$ cat src/rtl/frame_sequencer.sv
// Per-frame master for the physics engine: starts the engine, times out a stalled run,
// captures positions, scores points, computes ball/player cover flags and publishes a snapshot.
module frame_sequencer #(
  parameter int unsigned TIMEOUT_CYC = 16,
  parameter logic [3:0]  WIN_SCORE   = 4'd7,
  parameter logic [9:0]  BALL_SIZE   = 10'd40,
  parameter logic [9:0]  PLAYER_W    = 10'd64,
  parameter logic [9:0]  PLAYER_H    = 10'd64
) (
  input  logic       clk,
  input  logic       rst,
  input  logic       frame_tick,
  input  logic       restart,
  output logic       phys_en,
  input  logic       phys_valid,
  input  logic [9:0] p1_pos_x,
  input  logic [9:0] p1_pos_y,
  input  logic [9:0] p2_pos_x,
  input  logic [9:0] p2_pos_y,
  input  logic [9:0] ball_pos_x,
  input  logic [9:0] ball_pos_y,
  input  logic       game_over,
  input  logic [1:0] winner,
  output logic       p1_cover,
  output logic       p2_cover,
  output logic [9:0] snap_p1_x,
  output logic [9:0] snap_p1_y,
  output logic [9:0] snap_p2_x,
  output logic [9:0] snap_p2_y,
  output logic [9:0] snap_ball_x,
  output logic [9:0] snap_ball_y,
  output logic       snap_valid,
  output logic [3:0] p1_score,
  output logic [3:0] p2_score,
  output logic       match_over,
  output logic       timeout_err,
  output logic [7:0] drop_cnt
);

  localparam int CW = $clog2(TIMEOUT_CYC + 1);

  typedef enum logic [2:0] {
    S_IDLE, S_START, S_WAIT, S_CAPTURE, S_COLLIDE, S_PUBLISH
  } state_t;

  state_t        r_state, w_state_next;
  logic [CW-1:0] r_cnt;
  logic          w_timeout;
  logic [9:0]    r_ball_x, r_ball_y;
  logic [9:0]    r_pl_x [2];
  logic [9:0]    r_pl_y [2];
  logic [9:0]    r_snap_pl_x [2];
  logic [9:0]    r_snap_pl_y [2];
  logic [9:0]    r_snap_ball_x, r_snap_ball_y;
  logic [1:0]    w_cover;
  logic [1:0]    r_cover;
  logic [3:0]    r_p1_score, r_p2_score;
  logic          r_match_over, r_timeout_err;
  logic [7:0]    r_drop_cnt;
  logic          w_phys_en, w_snap_valid;

  // Counter is 0 during START, so the abort lands TIMEOUT_CYC cycles after phys_en.
  assign w_timeout = (r_state == S_WAIT) && !phys_valid && (r_cnt == CW'(TIMEOUT_CYC - 1));

  always_ff @(posedge clk) begin
    if (rst) r_state <= S_IDLE;
    else     r_state <= w_state_next;
  end

  always_comb begin
    w_state_next = r_state;
    w_phys_en    = 1'b0;
    w_snap_valid = 1'b0;
    case (r_state)
      S_IDLE:    if (frame_tick && !r_match_over) w_state_next = S_START;
      S_START: begin
        w_phys_en    = 1'b1;
        w_state_next = S_WAIT;
      end
      S_WAIT: begin
        if (phys_valid)     w_state_next = S_CAPTURE;
        else if (w_timeout) w_state_next = S_IDLE;
      end
      S_CAPTURE: w_state_next = S_COLLIDE;
      S_COLLIDE: w_state_next = S_PUBLISH;
      S_PUBLISH: begin
        w_snap_valid = 1'b1;
        w_state_next = S_IDLE;
      end
      default:   w_state_next = S_IDLE;
    endcase
  end

  genvar gi;
  generate
    for (gi = 0; gi < 2; gi++) begin : g_cover
      assign w_cover[gi] = ({1'b0, r_ball_x} < {1'b0, r_pl_x[gi]} + {1'b0, PLAYER_W}) &&
                           ({1'b0, r_ball_x} + {1'b0, BALL_SIZE} > {1'b0, r_pl_x[gi]}) &&
                           ({1'b0, r_ball_y} < {1'b0, r_pl_y[gi]} + {1'b0, PLAYER_H}) &&
                           ({1'b0, r_ball_y} + {1'b0, BALL_SIZE} > {1'b0, r_pl_y[gi]});
    end
  endgenerate

  always_ff @(posedge clk) begin
    if (rst) begin
      r_cnt         <= '0;
      r_ball_x      <= '0;
      r_ball_y      <= '0;
      r_pl_x        <= '{default: '0};
      r_pl_y        <= '{default: '0};
      r_snap_pl_x   <= '{default: '0};
      r_snap_pl_y   <= '{default: '0};
      r_snap_ball_x <= '0;
      r_snap_ball_y <= '0;
      r_cover       <= '0;
      r_timeout_err <= 1'b0;
      r_drop_cnt    <= '0;
    end else begin
      if (r_state == S_IDLE) r_cnt <= '0;
      else if (r_state == S_START || r_state == S_WAIT) r_cnt <= r_cnt + CW'(1);
      if (r_state == S_CAPTURE) begin
        r_ball_x  <= ball_pos_x;
        r_ball_y  <= ball_pos_y;
        r_pl_x[0] <= p1_pos_x;
        r_pl_y[0] <= p1_pos_y;
        r_pl_x[1] <= p2_pos_x;
        r_pl_y[1] <= p2_pos_y;
      end
      // Covers and snapshot update together so both are valid during the snap_valid cycle.
      if (r_state == S_COLLIDE) begin
        r_cover       <= w_cover;
        r_snap_ball_x <= r_ball_x;
        r_snap_ball_y <= r_ball_y;
        r_snap_pl_x   <= r_pl_x;
        r_snap_pl_y   <= r_pl_y;
      end
      if (w_timeout) begin
        r_cover       <= '0;
        r_timeout_err <= 1'b1;
      end
      if (frame_tick && r_state != S_IDLE && r_drop_cnt != 8'hFF)
        r_drop_cnt <= r_drop_cnt + 8'd1;
    end
  end

  always_ff @(posedge clk) begin
    if (rst || restart) begin
      r_p1_score   <= '0;
      r_p2_score   <= '0;
      r_match_over <= 1'b0;
    end else if (r_state == S_CAPTURE && game_over) begin
      if (winner == 2'd1 && r_p1_score < WIN_SCORE) begin
        r_p1_score <= r_p1_score + 4'd1;
        if (r_p1_score + 4'd1 == WIN_SCORE) r_match_over <= 1'b1;
      end
      if (winner == 2'd2 && r_p2_score < WIN_SCORE) begin
        r_p2_score <= r_p2_score + 4'd1;
        if (r_p2_score + 4'd1 == WIN_SCORE) r_match_over <= 1'b1;
      end
    end
  end

  assign phys_en     = w_phys_en;
  assign snap_valid  = w_snap_valid;
  assign p1_cover    = r_cover[0];
  assign p2_cover    = r_cover[1];
  assign snap_p1_x   = r_snap_pl_x[0];
  assign snap_p1_y   = r_snap_pl_y[0];
  assign snap_p2_x   = r_snap_pl_x[1];
  assign snap_p2_y   = r_snap_pl_y[1];
  assign snap_ball_x = r_snap_ball_x;
  assign snap_ball_y = r_snap_ball_y;
  assign p1_score    = r_p1_score;
  assign p2_score    = r_p2_score;
  assign match_over  = r_match_over;
  assign timeout_err = r_timeout_err;
  assign drop_cnt    = r_drop_cnt;

endmodule

$ cat config.mk
export PLATFORM = asap7
export DESIGN_NAME = frame_sequencer
export DESIGN_NICKNAME = d
export VERILOG_FILES = /design/src/rtl/frame_sequencer.sv
export SDC_FILE = /design/constraint.sdc
export NUM_CORES = 1
export LEC_CHECK = 0
export BUFFER_PORTS_ARGS = -buffer_cell BUFx2_ASAP7_75t_R
export CAP_MARGIN = 10
export CORE_MARGIN = 1.2
export CORE_UTILIZATION = 45
export CORNER = TC
export CTS_BUF_LIST = BUFx4_ASAP7_75t_R
export DETAILED_ROUTE_END_ITERATION = 8
export GPL_TIMING_DRIVEN = 0
export PLACE_DENSITY_LB_ADDON = 0.25
export SKIP_CTS_REPAIR_TIMING = 1
export SYNTH_ARGS = -nofsm -noshare
export SYNTH_HDL_FRONTEND = slang
export SYNTH_SLANG_ARGS = --single-unit
$ cat constraint.sdc
# times in ps, capacitances in fF
create_clock -name clk -period 500 [get_ports clk]
set_clock_uncertainty 20 [all_clocks]
set_input_delay 25 -clock clk [delete_from_list [all_inputs] [get_ports clk]]
set_output_delay 25 -clock clk [all_outputs]
set_load 0.5 [all_outputs]
==> flow_summary.json, run 1 <==
{
  "drive_gt1_frac": 0.5455,
  "ys_dominant_reg_cell": "DFFHQNx1_ASAP7_75t_R",
  "global_route.usage.total": 0.09938,
  "place_congestion": 0.5663,
  "place_ws_ps": 106.0,
  "tritoncts": "done",
  "vdd_drop_max_v": 0.002059,
  "multiInputGateArea_um2": 65.61,
  "startpoint_type": "flop",
  "layout-area-overhead-vs-synth_pct": 24.66,
  "max_stage_delay_ps": 56,
  "route.layer.m2.wl_um": 1189,
  "drt-wirelength-per-cell_um": 2.145,
  "hpwlAfterDp_um": 2252,
  "final.period_utilization": 0.8028,
  "final_nets": 1364,
  "pwr_density_cell_mw_per_mm2": 4774,
  "post_synth_instance_area_um2": 119.9,
  "initial_utilization": 0.4631,
  "grt-ovfl-total": 0,
  "fmax_mhz": 2491,
  "timing_hold_violations_final": 0,
  "yosys.area_share.xor_xnor": 0.04693,
  "avgSynthCellArea_um2": 0.1244,
  "ioPinCount": 150,
  "rsz_0062_raised_after_global_routing": "false",
  "dieWidth_um": 18.72,
  "yosys_warnings": 1,
  "grt_pass1_wl_um": 4411,
  "number_of_clock_buffers_inserted_by_tritoncts": 17,
  "clkPwrFrac": 0.309,
  "max_slew_margin": 0.7185,
  "top_regs": "r_pl_x x20, r_pl_y x20",
  "critical_path_arrival_ps": 455,
  "m3WireLength_um": 1409,
  "combinational_family_with_the_most_area_after_synthesis": "compound AO/OA/AOI/OAI gates",
  "p_leak_nw": 159.6,
  "p_int_w": 0.0005060,
  "antenna_cells": 0,
  "slew_at_the_pin_closest_to_its_max_slew_limit_ps": 90.09,
  "sw_frac_of_total": 0.2908,
  "post-route-min-period_ps": 401.4,
  "drtIter0Drc": 301,
  "synth-compound-area-share": 0.2613,
  "seqCellArea_um2": 43.16,
  "grt_pass1_vias": 8501,
  "dr_total_vias": 10220,
  "timing.critical_path.required_ps": 553,
  "seqPwrFrac": 0.519,
  "clock_path_buffers": 2,
  "final_critical_path_setup_slack_ps": 98.60,
  "die_area_um2": 350.6,
  "core_area_um2": 258.9,
  "drt-total-wl_um": 3056,
  "critical_path.endpoint_type": "flop",
  "critical-path-slowest-cell": "DFFHQNx1_ASAP7_75t_R",
  "post_detailed_placement_cell_area_um2": 134.2,
  "finalSetupViolCount": 0,
  "final_area_um2": 149.5,
  "cts-htree-levels": 4,
  "die_h_um": 18.72,
  "synth_cells": 964,
  "netsw_w": 0.0002075,
  "row_count": 59,
  "finalSetupTns_ps": 0,
  "clock_latency_ps": 78,
  "drt_first_pass_iters": 4,
  "maxCapViolations": 0,
  "combPwrFrac": 0.172,
  "synth_sequential_area_ratio": 0.3599,
  "fillers": 1431,
  "synth_fa_ha_area_frac": 0.01106,
  "synth_fp_nets": 1034,
  "io_buffer_count": 148,
  "mean_number_of_vias_per_cell": 7.175,
  "outcome": "completed",
  "timing.setup.critical_path_class": "reg2reg",
  "timing_max_transition_violations_final": 0,
  "yosys_register_bits": 148,
  "cp_max_fo": 10,
  "detail_route_antenna_nets": 0,
  "synth_simple_gate_area_share": 0.2278,
  "timing.critical_path.mode_cell": "INVx1_ASAP7_75t_R",
  "grt_max_degree": 17,
  "cts_sinks": 148,
  "async_flop_share": 0,
  "holdCritPathClass": "in2reg",
  "critical_path.cell_chain": "BUFx2, OAI21x1, NAND2x1, INVx1, FAx1, INVx1, OA211x2, AND2x2, AO221x1, OA221x2",
  "remaining_drc_errors": 0,
  "clk_pin_slew_worst_paths_ps": 29,
  "ctsRootBufferMaster": "BUFx4_ASAP7_75t_R",
  "synth.distinct_cells": 42,
  "detailroute.wirelength.m4_um": 351
}
==> final timing paths <==
kind / startpoint / end / slack (ps) / depth (start not counted)
setup / recovery: r_ball_x[4] / r_cover[1] / 99 / 10
setup reg to reg: r_ball_x[4] / r_cover[1] / 99 / 10
hold reg to reg: r_cover[0] / r_cover[0] / 47 / 2
hold / removal: winner[1] / p1_score[0] / 4 / 6
==> area by class of cell <==
cell class | count | area share
well taps | 118 | 0.02302
repair buffers | 311 | 0.1517
clock inverters | 15 | 0.01151
plain buffers | 67 | 0.03394
flip-flops and latches | 148 | 0.2887
multi-input cells | 610 | 0.4389
inverters | 139 | 0.04067
clock buffers | 17 | 0.01161
==> metrics by stage <==
| step | utilization | total power (W) | std cells | hold slack [ps] |
|---|---|---|---|---|
| floorplan | - | 0.0004632 | 964 | 19.50 |
| global placement | 0.5181 | 0.0004869 | 1230 | 35.44 |
| detailed placement | 0.5181 | 0.0004873 | 1230 | 36.05 |
| CTS | 0.5314 | 0.0006939 | 1262 | -51.06 |
| global route | 0.5773 | 0.0007295 | 1425 | 0.5366 |
| finish | 0.5773 | 0.0007137 | 1425 | 3.604 |
==> cells by family after synthesis <==
logic type	Yosys count
adders and majority gates	9
DFF	148
buffers and inverters	206
xor gates and xnor gates	35
and+or+nand+nor	304
AOI/OAI and AO/OA	262
==> power groups by stage <==
stage | logic, W | clock network, W | registers (W)
after CTS | 0.000102 | 0.000222 | 0.000370
after global routing | 0.000128 | 0.000230 | 0.000371
after detailed placement | 0.000102 | 0 | 0.000386
after global placement | 0.000101 | 0 | 0.000386
final | 0.000123 | 0.000221 | 0.000370
after floorplan | 0.0000789 | 0 | 0.000384
==> synth_stat cells, types with 5 or more instances <==
master,number,share of area
XNOR2x2_ASAP7_75t_R,24,0.032
BUFx2_ASAP7_75t_R,62,0.038
OR2x2_ASAP7_75t_R,52,0.038
OA21x2_ASAP7_75t_R,26,0.022
OR5x1_ASAP7_75t_R,6,0.0058
OR3x1_ASAP7_75t_R,35,0.026
AO32x1_ASAP7_75t_R,10,0.0097
AO21x1_ASAP7_75t_R,33,0.024
OA211x2_ASAP7_75t_R,131,0.13
NAND2x1_ASAP7_75t_R,100,0.073
INVx1_ASAP7_75t_R,139,0.051
AO221x1_ASAP7_75t_R,9,0.011
DFFHQNx1_ASAP7_75t_R,148,0.36
XOR2x2_ASAP7_75t_R,10,0.013
AND3x1_ASAP7_75t_R,43,0.031
AOI21x1_ASAP7_75t_R,8,0.0078
MAJx2_ASAP7_75t_R,7,0.0077
OAI21x1_ASAP7_75t_R,12,0.012
NOR2x1_ASAP7_75t_R,18,0.013
AOI22x1_ASAP7_75t_R,5,0.0061
AND2x2_ASAP7_75t_R,33,0.024
OR4x1_ASAP7_75t_R,7,0.0060
==> layout by cell type (no fill, tap or decap), types with 5 or more instances in the layout <==
master / n
AND2x2_ASAP7_75t_R: 33
AND3x1_ASAP7_75t_R: 43
AO21x1_ASAP7_75t_R: 33
AO221x1_ASAP7_75t_R: 9
AO32x1_ASAP7_75t_R: 10
AOI21x1_ASAP7_75t_R: 8
AOI22x1_ASAP7_75t_R: 5
BUFx2_ASAP7_75t_R: 373
BUFx4_ASAP7_75t_R: 17
DFFHQNx1_ASAP7_75t_R: 148
INVx1_ASAP7_75t_R: 139
MAJx2_ASAP7_75t_R: 7
NAND2x1_ASAP7_75t_R: 100
NOR2x1_ASAP7_75t_R: 18
OA211x2_ASAP7_75t_R: 131
OA21x2_ASAP7_75t_R: 26
OAI21x1_ASAP7_75t_R: 12
OR2x2_ASAP7_75t_R: 52
OR3x1_ASAP7_75t_R: 35
OR4x1_ASAP7_75t_R: 7
OR5x1_ASAP7_75t_R: 6
XNOR2x2_ASAP7_75t_R: 24
XOR2x2_ASAP7_75t_R: 10
==> critical path, delay by kind of cell (launching register included) <==
family	cells	cell delay [ps]
compound gates	4	152
buf+inv	3	78
flops	1	56
fa+ha+maj	1	49
simple gates	2	39
==> routing by layer <==
layer,global-route usage,up-vias,share of wire
M6,0,0,0
M7,0,-,0
M4,0.04296,94,0.11
M2,0.2333,5544,0.39
M5,0.02750,0,0.035
M3,0.1848,621,0.46
M1,-,3965,-
Power figures use the tool's default switching activity.
==> run 2, diff against run 1 <==
- ABC_AREA: not set -> 1
- clock period: 500 -> 372 ps (I/O delays scaled with it)
==> run 2 against run 1 <==
Flip-flop and latch count did not move. Global-route usage decreased by 0.69 points. Worst setup slack lost 95 ps.
==> flow_summary.json, run 2 <==
{
  "final_common_cell": "BUFx2_ASAP7_75t_R",
  "place_ws_ps": -21.41,
  "critical_path.cell_chain": "BUFx6f, OAI21x1, AND3x1, BUFx3, FAx1, AOI21x1, INVx1, AOI21x1, NAND2x1, OAI21x1, NOR3x1, NAND2x1, AOI21x1",
  "pwr_density_cell_mw_per_mm2": 8156,
  "rsz_0062_raised_after_global_routing": "true",
  "antenna_cells": 0,
  "remaining_drc_errors": 0,
  "max_stage_delay_ps": 57,
  "global_route.usage.total": 0.09245,
  "yosys-top-cells-count": "OA21x2_ASAP7_75t_R (255), INVx1_ASAP7_75t_R (177), DFFHQNx1_ASAP7_75t_R (148)",
  "synth.distinct_cells": 34,
  "fmax_mhz": 2713,
  "cts_sinks": 148,
  "synth_top_cell_area_share": 0.3535,
  "p_leak_nw": 177.0,
  "core_area_um2": 265.9,
  "tritoncts": "done",
  "clk_pin_slew_worst_paths_ps": 28,
  "grt_pass1_vias": 8241,
  "m3WireLength_um": 1564,
  "initial_utilization": 0.4590,
  "worst_path_dominant_cell_family": "compound AO/OA/AOI/OAI gates",
  "timing.setup.critical_path_class": "reg2reg",
  "synth_sequential_area_ratio": 0.3535,
  "final.period_utilization": 0.9908,
  "place_congestion": 0.5688,
  "io_buffer_count": 148,
  "outcome": "completed",
  "avgSynthCellArea_um2": 0.1206,
  "timing.critical_path.required_ps": 424,
  "row_count": 60,
  "post-route-min-period_ps": 368.6,
  "dieWidth_um": 18.87,
  "grt_pass1_wl_um": 4235,
  "die_h_um": 18.87,
  "number_of_clock_buffers_inserted_by_tritoncts": 17,
  "grt-ovfl-total": 0,
  "yosysMostFrequentCell": "OA21x2_ASAP7_75t_R",
  "drt-wirelength-per-cell_um": 1.890,
  "startpoint_type": "flop",
  "critical_path.endpoint_type": "flop",
  "hpwlAfterDp_um": 2177,
  "mean_number_of_vias_per_cell": 6.374,
  "drt-total-wl_um": 3005,
  "post_synth_instance_area_um2": 122.1,
  "detail_route_antenna_nets": 0,
  "yosys.area.top_type": "DFFHQNx1_ASAP7_75t_R",
  "critical_path_arrival_ps": 420,
  "finalSetupTns_ps": 0,
  "vdd_drop_max_v": 0.002944,
  "finalSetupViolCount": 0,
  "detailroute.wirelength.m4_um": 231,
  "async_flop_share": 0,
  "final_critical_path_setup_slack_ps": 3.439,
  "top_regs": "r_pl_x x20, r_pl_y x20",
  "worstPathBufferInverterCount": 3,
  "synth_fp_nets": 1082,
  "drive_gt1_frac": 0.5776,
  "dr_total_vias": 10140,
  "cts-htree-levels": 4,
  "die_area_um2": 356.1,
  "fillers": 1447,
  "ys_dominant_reg_cell": "DFFHQNx1_ASAP7_75t_R",
  "route.layer.m2.wl_um": 1108,
  "drtIter0Drc": 136,
  "cp_max_fo": 5,
  "synth_cells": 1012,
  "layout_common_cells": "BUFx2_ASAP7_75t_R (456), OA21x2_ASAP7_75t_R (255), INVx1_ASAP7_75t_R (176), DFFHQNx1_ASAP7_75t_R (147), NAND2x1_ASAP7_75t_R (79)",
  "slew_at_the_pin_closest_to_its_max_slew_limit_ps": 82.47,
  "maxCapViolations": 0,
  "max_slew_margin": 0.7423,
  "drt_first_pass_iters": 3,
  "yosys_warnings": 1,
  "clock_latency_ps": 78,
  "layout-area-overhead-vs-synth_pct": 31.28,
  "clock_path_buffers": 2,
  "ctsRootBufferMaster": "BUFx4_ASAP7_75t_R",
  "synth.area.top_cells": "DFFHQNx1_ASAP7_75t_R (35%), OA21x2_ASAP7_75t_R (21%), INVx1_ASAP7_75t_R (6.3%), NAND2x1_ASAP7_75t_R (5.7%), NOR2x1_ASAP7_75t_R (4.2%)",
  "ioPinCount": 150,
  "holdCritPathClass": "in2reg",
  "reg2reg_setup_slack_ps": 3,
  "timing_max_transition_violations_final": 0,
  "timing_hold_violations_final": 0,
  "grt_max_degree": 17,
  "final_nets": 1527,
  "yosys_register_bits": 148,
  "timing.critical_path.mode_cell": "AOI21x1_ASAP7_75t_R",
  "critical-path-slowest-cell": "DFFHQNx1_ASAP7_75t_R"
}
## run 2: kinds of logic after synthesis
kind of cell | count (synthesis) | synth area share
compound gates | 365 | 0.3177
xor+xnor | 34 | 0.04467
fa+ha+maj | 7 | 0.008718
buf+inv | 235 | 0.1012
flops | 148 | 0.3535
simple gates | 223 | 0.1743
## run 2: through the flow
stage	util	power (W)	std cells	hold WS [ps]	area, um2
global route	0.6026	0.001347	1590	4.089	160.3
global placement	0.5128	0.0009660	1280	15.13	136.4
finish	0.6026	0.001307	1590	3.710	160.3
CTS	0.5252	0.001247	1312	-72.44	139.7
detailed placement	0.5128	0.0009680	1280	14.85	136.4
floorplan	-	0.0009006	1012	7.266	122.1
## run 2: final cells by class
cell class	count	area, um2	area share
inverters	180	7.961	0.04967
clock buffers	20	2.041	0.01274
well taps	120	3.499	0.02183
flip-flops and latches	148	43.17	0.2694
multi-input cells	629	66.63	0.4158
clock inverters	12	1.239	0.007733
plain buffers	55	4.432	0.02766
repair buffers	426	31.29	0.1952
## run 2: metal layers
metal,vias up,global-route usage,part of all wire
M1,4144,-,-
M2,5399,0.2070,0.37
M3,483,0.1883,0.52
M4,109,0.02351,0.077
M5,0,0.03088,0.033
M6,0,0,0
M7,-,0,0
## run 2: path summary, 6_finish.rpt
| check | to | from | cells after the start |
|---|---|---|---|
| setup / recovery | r_cover[1] | r_ball_x[3] | 13 |
| hold / removal | p1_score[1] | winner[1] | 7 |
| setup reg to reg | r_cover[1] | r_ball_x[3] | 13 |
| hold reg to reg | drop_cnt[4] | drop_cnt[4] | 1 |
## run 2: power breakdown
group          internal [W]  total (W)  switching (W)
Clock              0.000111   0.000298       0.000186
Sequential         0.000530   0.000555      0.0000253
Combinational      0.000230   0.000454       0.000224
## run 2: worst min-delay path: stages
cell	delay [ps]
BUFx2_ASAP7_75t_R	13
INVx1_ASAP7_75t_R	7
AND3x1_ASAP7_75t_R	16
AND3x1_ASAP7_75t_R	18
INVx1_ASAP7_75t_R	10
OR3x1_ASAP7_75t_R	18
AOI221x1_ASAP7_75t_R	15
==> run 3, diff against run 2 <==
- CTS_BUF_LIST: BUFx4_ASAP7_75t_R -> BUFx4_ASAP7_75t_R BUFx8_ASAP7_75t_R
==> run 3 against run 2 <==
Worst setup slack better by 0.37 ps. Global-route usage hardly changed. Critical path type unchanged. Fmax rose by 0.10%. Power increased by 7.6%. Largest cell class unchanged. Worst hold slack got worse by 3.3 ps. Sequential power increased by 0.7%. Die area did not move.
==> flow_summary.json, run 3 (same netlist as run 2, synthesis figures left out) <==
{
  "outcome": "completed",
  "top_regs": "r_pl_x x20, r_pl_y x20",
  "critical-path-slowest-cell": "DFFHQNx1_ASAP7_75t_R",
  "drt-total-wl_um": 3003,
  "tritoncts": "done",
  "final_common_cell": "BUFx2_ASAP7_75t_R",
  "place_ws_ps": -21.41,
  "critical_path.reg2reg.endpoint": "r_cover[1]",
  "number_of_clock_buffers_inserted_by_tritoncts": 17,
  "finalSetupViolCount": 0,
  "critical_path_arrival_ps": 420,
  "rsz_0062_raised_after_global_routing": "true",
  "place_congestion": 0.5688,
  "grt_pass1_wl_um": 4242,
  "timing.reg2reg.worst_path_depth": 13,
  "clk_pin_slew_worst_paths_ps": 18,
  "cts-htree-levels": 4,
  "m3WireLength_um": 1557,
  "vdd_drop_max_v": 0.003189,
  "hold-worst-slack_ps": 0.3722,
  "drt_first_pass_iters": 3,
  "dieWidth_um": 18.87,
  "die_h_um": 18.87,
  "timing_max_transition_violations_final": 0,
  "detail_route_antenna_nets": 0,
  "maxCapViolations": 0,
  "reg2reg_setup_slack_ps": 4,
  "drive_gt1_frac": 0.5767,
  "fmax_mhz": 2716,
  "initial_utilization": 0.4590,
  "layout_common_cells": "BUFx2_ASAP7_75t_R (453), OA21x2_ASAP7_75t_R (255), INVx1_ASAP7_75t_R (176), DFFHQNx1_ASAP7_75t_R (147), NAND2x1_ASAP7_75t_R (79)",
  "holdCritPathClass": "in2reg",
  "r2r-start": "r_ball_x[3]",
  "holdPathEnd": "p1_score[1]",
  "cp_max_fo": 5,
  "route.layer.m2.wl_um": 1116,
  "ctsRootBufferMaster": "BUFx4_ASAP7_75t_R",
  "max_stage_delay_ps": 54,
  "grt-ovfl-total": 0,
  "final_critical_path_setup_slack_ps": 3.812,
  "timing.setup.critical_path_class": "reg2reg",
  "final_core_utilization": 0.6075,
  "global_route.usage.total": 0.09264,
  "final_nets": 1524,
  "die_area_um2": 356.1,
  "timing.critical_path.required_ps": 424,
  "timing.critical_path.mode_cell": "AOI21x1_ASAP7_75t_R",
  "p_leak_nw": 179.2,
  "final.period_utilization": 0.9898,
  "grt_pass1_vias": 8218,
  "antenna_cells": 0,
  "core_area_um2": 265.9,
  "whs_path_depth": 6,
  "critical_path.cell_chain": "BUFx6f, OAI21x1, AND3x1, BUFx3, FAx1, AOI21x1, INVx1, AOI21x1, NAND2x1, OAI21x1, NOR3x1, NAND2x1, AOI21x1",
  "row_count": 60,
  "timing_hold_violations_final": 0,
  "critical_path.endpoint_type": "flop",
  "slew_at_the_pin_closest_to_its_max_slew_limit_ps": 83.02,
  "clock_path_buffers": 2,
  "grt_max_degree": 17,
  "pwr_density_cell_mw_per_mm2": 8703,
  "mean_number_of_vias_per_cell": 6.386,
  "drtIter0Drc": 146,
  "total_power_w": 0.001406,
  "hp-start": "winner[0]",
  "ioPinCount": 150,
  "remaining_drc_errors": 0,
  "fillers": 1441,
  "drt-wirelength-per-cell_um": 1.892,
  "clock_latency_ps": 81,
  "post-route-min-period_ps": 368.2,
  "startpoint_type": "flop",
  "max_slew_margin": 0.7406,
  "detailroute.wirelength.m4_um": 229,
  "dr_total_vias": 10130,
  "layout-area-overhead-vs-synth_pct": 32.34,
  "hpwlAfterDp_um": 2177,
  "cts_sinks": 148,
  "io_buffer_count": 148
}
-- run 3: stage by stage --
| step | TNS, ps | instances | instance area [um2] |
|---|---|---|---|
| 6_report | 0 | 1587 | 161.6 |
| 3_3_place_gp | -27.98 | 1280 | 136.4 |
| 5_1_grt | -11.20 | 1587 | 161.6 |
| 4_1_cts | -33.05 | 1312 | 141.2 |
| 3_5_place_dp | -29.85 | 1280 | 136.4 |
| 2_1_floorplan | 0 | 1012 | 122.1 |
-- run 3: how the worst max path moves through the flow --
stage	endpoint	slack, ps	start
after floorplan	r_cover[1]	2	r_ball_x[4]
after global placement	r_cover[1]	-21	r_ball_x[4]
after detailed placement	r_cover[1]	-21	r_ball_x[4]
after CTS	r_cover[1]	-23	r_ball_x[4]
after global routing	r_cover[1]	-11	r_ball_x[3]
final	r_cover[1]	4	r_ball_x[3]
-- run 3: layout make-up --
type	count	area [um2]	area share
repair buffers	423	31.07	0.1923
plain buffers	55	4.432	0.02743
clock inverters	9	1.064	0.006588
multi-input cells	629	66.63	0.4124
well taps	120	3.499	0.02166
inverters	180	7.961	0.04927
flip-flops and latches	148	43.17	0.2672
clock buffers	23	3.732	0.02310
-- run 3: per-layer routing --
metal,part of all wire,vias to the layer above,global-route usage
M7,0,-,0
M6,0,0,0
M5,0.033,0,0.03144
M4,0.076,104,0.02319
M3,0.52,485,0.1883
M2,0.37,5407,0.2077
M1,-,4138,-
-- run 3: power by group --
group	switching, W	leakage, nW	internal (W)	total [W]
clock	0.000191	6.05	0.000203	0.000394
combinational	0.000224	141	0.000229	0.000453
sequential	0.0000253	32.5	0.000533	0.000559
-- run 3: critical path: cells and delay by family (launching register included) --
kind / cells / cell delay, ps
compound gates: 5 / 96
fa+ha+maj: 1 / 49
buf+inv: 3 / 65
flops: 1 / 54
simple gates: 4 / 75
